--- config.mk ---
export PLATFORM = ihp-sg13g2
export DESIGN_NAME = endpreg_multi
export DESIGN_NICKNAME = d
export VERILOG_FILES = /design/src/rtl/endpreg_multi.sv
export SDC_FILE = /design/constraint.sdc
export NUM_CORES = 1
export LEC_CHECK = 0
export BUFFER_PORTS_ARGS = -buffer_cell sg13g2_buf_2
export CAP_MARGIN = 20
export CELL_PAD_IN_SITES_DETAIL_PLACEMENT = 1
export CELL_PAD_IN_SITES_GLOBAL_PLACEMENT = 1
export CORE_AREA = 24 24 87 90
export DETAILED_ROUTE_END_ITERATION = 6
export DIE_AREA = 0 0 111 114
export PLACE_DENSITY_LB_ADDON = 0.1
export SYNTH_ARGS = -nofsm -noshare
export SYNTH_HDL_FRONTEND = slang
export SYNTH_SLANG_ARGS = --single-unit
--- constraint.sdc ---
create_clock -name clk -period 0.88 [get_ports clk]
set_input_delay 0.176 -clock clk [delete_from_list [all_inputs] [get_ports clk]]
set_output_delay 0.176 -clock clk [all_outputs]
set_load 0.1 [all_outputs]
--- src/rtl/endpreg_multi.sv ---
// endpreg_multi: left/right endpoint register pair with an optional undo history.
// The ztonxor operand either loads or is XORed into qL or qR. SWAP exchanges the
// two registers, and CLEAR zeroes both. ltorxor is the combinational XOR of the pair.
// Define ENDPREG_UNDO_EN to build in the DEPTH-entry undo history. Without that
// macro, inst 111 acts as NOP and hist_count and err are tied to zero.
module endpreg_multi #(
    parameter int WIDTH = 4,
    parameter int DEPTH = 4
) (
    input  logic                         clk,
    input  logic                         reset,
    input  logic [2:0]                   inst,
    input  logic [WIDTH-1:0]             ztonxor,
    output logic [WIDTH-1:0]             qL,
    output logic [WIDTH-1:0]             qR,
    output logic [WIDTH-1:0]             ltorxor,
    output logic [$clog2(DEPTH+1)-1:0]   hist_count,
    output logic                         err
);

    localparam logic [2:0] OP_NOP   = 3'b000;
    localparam logic [2:0] OP_CLEAR = 3'b001;
    localparam logic [2:0] OP_LOADL = 3'b010;
    localparam logic [2:0] OP_LOADR = 3'b011;
    localparam logic [2:0] OP_XORL  = 3'b100;
    localparam logic [2:0] OP_XORR  = 3'b101;
    localparam logic [2:0] OP_SWAP  = 3'b110;
    localparam logic [2:0] OP_UNDO  = 3'b111;

    logic [WIDTH-1:0] next_l;
    logic [WIDTH-1:0] next_r;
    logic             is_push;

    assign ltorxor = qL ^ qR;

`ifdef ENDPREG_UNDO_EN
    localparam int CW = $clog2(DEPTH + 1);
    localparam int PW = $clog2(DEPTH);

    // wr_ptr always points at the slot the next push will fill.
    // The newest entry is therefore one slot behind wr_ptr.
    logic [2*WIDTH-1:0] hist_mem [DEPTH];
    logic [PW-1:0]      wr_ptr;
    logic [PW-1:0]      pop_idx;
    logic [PW-1:0]      push_idx;
    logic               is_pop;
    logic               is_illegal;

    // Pointer arithmetic that wraps around the DEPTH-entry ring.
    always_comb begin
        pop_idx  = (wr_ptr == '0) ? PW'(DEPTH - 1) : wr_ptr - 1'b1;
        push_idx = (wr_ptr == PW'(DEPTH - 1)) ? '0 : wr_ptr + 1'b1;
    end
`endif

    // Decode the opcode into the next register values and any history action.
    always_comb begin
        next_l  = qL;
        next_r  = qR;
        is_push = 1'b0;
`ifdef ENDPREG_UNDO_EN
        is_pop     = 1'b0;
        is_illegal = 1'b0;
`endif
        case (inst)
            OP_NOP: ;
            OP_CLEAR: begin
                next_l  = '0;
                next_r  = '0;
                is_push = 1'b1;
            end
            OP_LOADL: begin
                next_l  = ztonxor;
                is_push = 1'b1;
            end
            OP_LOADR: begin
                next_r  = ztonxor;
                is_push = 1'b1;
            end
            OP_XORL: begin
                next_l  = qL ^ ztonxor;
                is_push = 1'b1;
            end
            OP_XORR: begin
                next_r  = qR ^ ztonxor;
                is_push = 1'b1;
            end
            OP_SWAP: begin
                next_l  = qR;
                next_r  = qL;
                is_push = 1'b1;
            end
`ifdef ENDPREG_UNDO_EN
            OP_UNDO: begin
                if (hist_count != '0) begin
                    next_l = hist_mem[pop_idx][2*WIDTH-1:WIDTH];
                    next_r = hist_mem[pop_idx][WIDTH-1:0];
                    is_pop = 1'b1;
                end else begin
                    is_illegal = 1'b1;
                end
            end
`endif
            default: ;
        endcase
    end

    // Endpoint registers. Reset wins over any opcode.
    always_ff @(posedge clk) begin
        if (reset) begin
            qL <= '0;
            qR <= '0;
        end else begin
            qL <= next_l;
            qR <= next_r;
        end
    end

`ifdef ENDPREG_UNDO_EN
    // History bookkeeping. A full ring overwrites its oldest entry and keeps the count.
    // A pop rewinds wr_ptr, so the next push reuses the slot that was just popped.
    always_ff @(posedge clk) begin
        if (reset) begin
            wr_ptr     <= '0;
            hist_count <= '0;
            err        <= 1'b0;
        end else begin
            err <= is_illegal;
            if (is_push) begin
                wr_ptr <= push_idx;
                if (hist_count != CW'(DEPTH)) begin
                    hist_count <= hist_count + 1'b1;
                end
            end else if (is_pop) begin
                wr_ptr     <= pop_idx;
                hist_count <= hist_count - 1'b1;
            end
        end
    end

    // History storage holds the pre-operation pair. It has no reset, because
    // clearing the pointers is enough to make old entries unreachable.
    always_ff @(posedge clk) begin
        if (!reset && is_push) begin
            hist_mem[wr_ptr] <= {qL, qR};
        end
    end
`else
    assign hist_count = '0;
    assign err        = 1'b0;
`endif

endmodule

==> impl_metrics.csv, run 1 <==
group,metric,value,unit
setup_path,r2r_cells,5,
outcome,status,"finished clean",
synthesis,ys_top_cells_by_area,"dfrbpq_1 (26%), buf_16 (8.9%), a21oi_1 (8.3%), nand2b_1 (7.2%), o21ai_1 (7.2%)",
min_path,hp-start,"reset",
cts,cts_tree,"done",
timing,fin_crit_sh,0.963,
detailed_routing,drtIter0Drc,45,
synthesis,synthMuxAreaShare,0,
min_path,hp-class,"in2reg",
timing,rsz0062_at_grt,"yes",
floorplan,initial_core_util,0.400,
placed_design,dp_hpwl,2.79,mm
setup_path,critPathLaunch,"qL[3]",
placed_design,io_buffers,20,
timing,fanout_violations,0,
timing,hold_viol,0,
layout,fin_nets,167,
placed_design,placed_cell_area,1690,um^2
layout,diodes,0,
global_routing,grt_pass1_vias,869,
power_and_ir_drop,combinationalPowerShare,0.409,
detailed_routing,ant_nets,0,
setup_path,r2r_start,"qR[0]",
placed_design,routabilityCongestion,0.504,
setup_path,regToRegSetupSlack,140,ps
setup_path,start_kind,"flop",
floorplan,die-area,12700,um^2
synthesis,syn_inst,112,
floorplan,coreArea,3800,um^2
floorplan,n_tap_cell,0,
timing,period_minus_slack,847,ps
timing,finClkSkew,2.55,ps
power_and_ir_drop,p_clk_frac,0.130,
setup_path,critical_path_class,"reg2out",
synthesis,yosys.area.top_type,"dfrbpq_1",
global_routing,grt_pass1_wl,5.44,mm
synthesis,synth_top_area_share,0.257,
cts,cts_buffers,3,
detailed_routing,drc_errors,0,
floorplan,rows,16,
timing,final.setup.tns,0,ps
setup_path,end_kind,"output port",
power_and_ir_drop,p_switching,0.443,mW
floorplan,die_width,111,um
cts,cts_buffer_depth,2,
synthesis,netlist_area,1520,um^2
power_and_ir_drop,swShare,0.370,
timing,slew_headroom,0.913,
power_and_ir_drop,internal_power,0.753,mW
power_and_ir_drop,p_leak,118,nW
layout,final_area,1830,um^2
setup_path,cp_data_arrival_time,670,ps
timing,fmax,1180,MHz
cts,cts.sinks,8,
synthesis,synth-simple-area-share,0.327,
detailed_routing,firstDrtPassIters,4,
cts,ctsHoldBuffers,0,
detailed_routing,wl,3.57,mm
synthesis,syn_area_per_cell,13.6,um^2
global_routing,gr-total-overflow,0,
layout,layout-drive-gt1-share,0.308,
layout,syn_to_final_growth,20.4,%
synthesis,synth_comb_area_leader,"simple AND/OR/NAND/NOR gates",
timing,tightest_slew,217,ps
global_routing,grt_max_degree,9,
synthesis,ys_ff_latch,8,
synthesis,synth_cell_type_count,23,
power_and_ir_drop,ir_drop,4410,uV
synthesis,synth_compound_area_frac,0.207,
synthesis,synth-seq-area-share,0.257,
cts,clock_latency,160,ps
run,drv_cap,0,
setup_path,endpoint,"ltorxor[3]",
cts,root_buffer,"buf_2",
setup_path,r2r_end,"qR[0]",
timing,setup_viol_count_final,0,
floorplan,num_io_pins,25,
setup_path,critPathMaxFanout,6,
cts,clk_pin_slew,50,ps
floorplan,die_h,114,um
detailed_routing,wl_per_cell,22.9,um
detailed_routing,viasPerCell,5.53,
synthesis,synth_xor_area_frac,0.0381,
synthesis,ys_warn_count,1,
global_routing,grtUsageTotal,0.0394,
cts,htreeDepth,1,
power_and_ir_drop,power.share.sequential,0.460,
synthesis,synth_common_cells,"a21oi_1 (14), nand2b_1 (12), o21ai_1 (12)",
synthesis,synth_ff_type,"dfrbpq_1",
detailed_routing,via_count,863,
synthesis,post-synth-top-count-cell,"a21oi_1",
setup_path,critical_path_required,700,ps
global_routing,grt_antenna_before_repair,0,
timing,drv_slew,0,
power_and_ir_drop,power.density,653,nW/um^2
[sequential cells by signal, indices dropped and copies added (netlist names)]
register	flops
qR	4
qL	4
[logic make-up after synthesis]
kind of cell,count (synthesis)
AO/OA/AOI/OAI,32
other,2
flip-flops,8
AND/OR/NAND/NOR,53
XOR/XNOR,4
buffers and inverters,13
[how the worst min path moves through the flow]
stage,endpoint,slack [ps],cells past startpoint
3_5_place_dp,qR[2],380,2
5_1_grt,qR[2],210,2
6_report,qR[2],210,2
3_3_place_gp,qR[2],380,2
4_1_cts,qR[2],210,2
2_1_floorplan,qR[2],230,1
[metal layers]
| layer | GRT usage | part of all wire | wire (um) | vias up |
|---|---|---|---|---|
| Metal1 | - | - | - | 461 |
| Metal2 | 0.102 | 0.54 | 1930 | 392 |
| Metal3 | 0.0611 | 0.45 | 1600 | 10 |
| Metal4 | 0 | 0.012 | 44 | 0 |
| Metal5 | 0 | 0 | 0 | - |
[layout by cell type, fill, tap and decap left out, drive strengths merged]
master and count:
a21o 4, a21oi 16, buf 46, dfrbpq 8, inv 1, nand2 5
nand2b 12, nand3 8, nand4 4, nor2 8, nor2b 8, nor3 8
o21ai 12, tiehi 8, tielo 4, xor2 4
[power groups by stage]
stage                     clock (mW)  sequential, mW  combinational [mW]
after floorplan                    0           0.643               0.286
after global placement             0           0.562               0.429
after detailed placement           0           0.563               0.435
after CTS                      0.158           0.556               0.456
after global routing           0.169           0.553               0.522
final                          0.156           0.551               0.490
[worst max-delay path, cell delays in order, from the launching register on]
cell and delay [ps]:
dfrbpq_2 230, xor2_1 150, buf_8 140
[layout make-up]
cell class / instances / area (um^2)
multi-input combinational: 89 / 871
tie: 12 / 87.1
sequential: 8 / 406
clock buffer: 3 / 27.2
timing repair buffer: 43 / 435
inverter: 1 / 5.44
fill: 294 / 1970
[through the flow]
step,hold slack (ps),instances,power (mW),setup slack (ps),utilization
after floorplan,226,122,0.929,-357,-
after global placement,379,145,0.991,33.7,0.444
after detailed placement,382,145,0.998,2.54,0.444
after CTS,209,148,1.17,-0.000444,0.459
after global routing,209,156,1.24,-19.9,0.482
final,206,156,1.20,32.7,0.482
[what timing repair did]
action,CTS,global route
pin swaps,0,3
resized for setup,5,3
endpoints found under the hold margin,0,0
endpoints found under the setup margin,4,4
setup buffers,0,8
Power figures use the tool's default switching activity.
==> run 2: changes to the inputs <==
CTS_BUF_LIST = sg13g2_buf_4 sg13g2_buf_8   (was unset)
==> run 2 against run 1 <==
Net effect: clock-buffer cell count stayed put; register-to-register slack better by 40 ps; first-iteration DRC count is 6.7% higher; clock skew is 0.55 ps lower; core utilization is 0.72 points lower; largest cell class unchanged.
==> impl_metrics.csv, run 2 (synthesized netlist as in run 1, its figures left out) <==
group,metric,value,unit
setup_path,cp_num_cells,2,
cts,htreeDepth,1,
cts,cts_buffer_depth,2,
setup_path,cp_data_arrival_time,670,ps
floorplan,num_io_pins,25,
layout,syn_to_final_growth,18.6,%
global_routing,grtUsageTotal,0.0392,
timing,fin_crit_sh,0.967,
setup_path,end_kind,"output port",
cts,ctsHoldBuffers,0,
global_routing,grt_antenna_before_repair,0,
floorplan,n_tap_cell,0,
cts,cts_buffers,3,
floorplan,rows,16,
timing,drv_slew,0,
detailed_routing,drtIter0Drc,48,
detailed_routing,wl_per_cell,23.0,um
timing,fmax,1180,MHz
timing,hold_viol,0,
setup_path,r2r_end,"qL[1]",
timing,setup_viol_count_final,0,
power_and_ir_drop,power.density,693,nW/um^2
setup_path,crit_slowest_cell,"dfrbpq_2",
detailed_routing,firstDrtPassIters,4,
timing,fanout_violations,0,
global_routing,grt_use_metal4,0,
floorplan,die_h,114,um
cts,cts_tree,"done",
setup_path,critical_path_class,"reg2out",
setup_path,critPathMaxFanout,6,
global_routing,grt-busiest-layer,"Metal2",
layout,final_util,0.475,
detailed_routing,ant_nets,0,
timing,period_minus_slack,851,ps
min_path,hp-class,"in2reg",
floorplan,die-area,12700,um^2
setup_path,regToRegSetupSlack,180,ps
floorplan,die_width,111,um
cts,cts.sinks,8,
setup_path,critical_path_required,700,ps
floorplan,initial_core_util,0.400,
layout,largestRegisters,"qL x4, qR x4",
floorplan,coreArea,3800,um^2
global_routing,grt_pass1_wl,5.44,mm
timing,slew_headroom,0.913,
layout,fin_nets,161,
detailed_routing,viasPerCell,5.50,
layout,final_common_cell,"buf_2",
cts,root_buffer,"buf_4",
cts,clock_latency,170,ps
detailed_routing,drc_errors,0,
layout,final_area,1810,um^2
outcome,status,"finished clean",
detailed_routing,via_count,825,
global_routing,metal2_usage,0.101,
setup_path,endpoint,"ltorxor[3]",
detailed_routing,wl,3.45,mm
layout,final_cell_mix,"buf_2 (23), a21oi_1 (14), o21ai_1 (12), nand2b_1 (12), buf_1 (9)",
setup_path,start_kind,"flop",
layout,nFillCells,294,
global_routing,gr-total-overflow,0,
setup_path,worstPathCellList,"xor2_1, buf_8",
placed_design,dp_hpwl,2.79,mm
timing,rsz0062_at_grt,"yes",
placed_design,routabilityCongestion,0.504,
setup_path,worst_path_largest_cell_delay,220,ps
global_routing,grt_max_degree,9,
placed_design,io_buffers,20,
setup_path,r2r_start,"qL[1]",
setup_path,critPathTopFamily,"flip-flops",
timing,finClkSkew,2.00,ps
power_and_ir_drop,p_leak,120,nW
run,drv_cap,0,
setup_path,r2r_cells,5,
layout,layout-drive-gt1-share,0.320,
power_and_ir_drop,ir_drop,3870,uV
placed_design,placed_cell_area,1690,um^2
layout,diodes,0,
global_routing,metal3_usage,0.0611,
setup_path,path_buf_inv,1,
timing,tightest_slew,217,ps
cts,clk_pin_slew,40,ps
setup_path,critPathLaunch,"qL[3]",
global_routing,grt_pass1_vias,868,
-- run 2: changes by cell type in the layout (fill, tap and decap cells not counted) --
cell and change:
buf_2 -3, buf_4 +3, buf_1 -6
-- run 2: worst min path at each step --
stage | to | slack (ps) | startpoint | cells past startpoint
after floorplan | qR[2] | 230 | reset | 1
after global placement | qR[2] | 380 | reset | 2
after detailed placement | qR[2] | 380 | reset | 2
after CTS | qR[2] | 210 | reset | 2
after global routing | qR[2] | 210 | reset | 2
final | qR[2] | 200 | reset | 2
-- run 2: cell type report --
cell class / instances / area [um^2] / share of cell area
Timing Repair Buffer: 37 / 392 / 0.217
Clock buffer: 3 / 43.5 / 0.0241
Multi-Input combinational cell: 89 / 871 / 0.482
Tie cell: 12 / 87.1 / 0.0482
Sequential cell: 8 / 406 / 0.225
Inverter: 1 / 5.44 / 0.00302
-- run 2: what timing repair did --
item                                    CTS  global route
resized for setup                         4             4
setup buffers                             0             2
pin swaps                                 0             1
endpoints found under the setup margin    4             4
-- run 2: routing by layer --
metal | wire length (um) | share of wire
Metal4 | 17 | 0.0049
Metal5 | 0 | 0
Metal3 | 1580 | 0.46
Metal2 | 1850 | 0.54
-- run 2: report_power, final --
group          internal (mW)  switching [mW]
sequential             0.531          0.0268
clock                  0.125          0.0923
combinational          0.152           0.325
-- run 2: metrics by stage --
stage | power (mW) | setup TNS, ps | setup slack, ps | instances | hold slack, ps
finish | 1.25 | 0 | 29.2 | 150 | 202
detailed placement | 0.998 | 0 | 2.54 | 145 | 382
global placement | 0.991 | 0 | 33.7 | 145 | 379
floorplan | 0.929 | -1410 | -357 | 122 | 226
global route | 1.30 | -13.0 | -13.0 | 150 | 211
CTS | 1.23 | 0 | 0.302 | 148 | 206
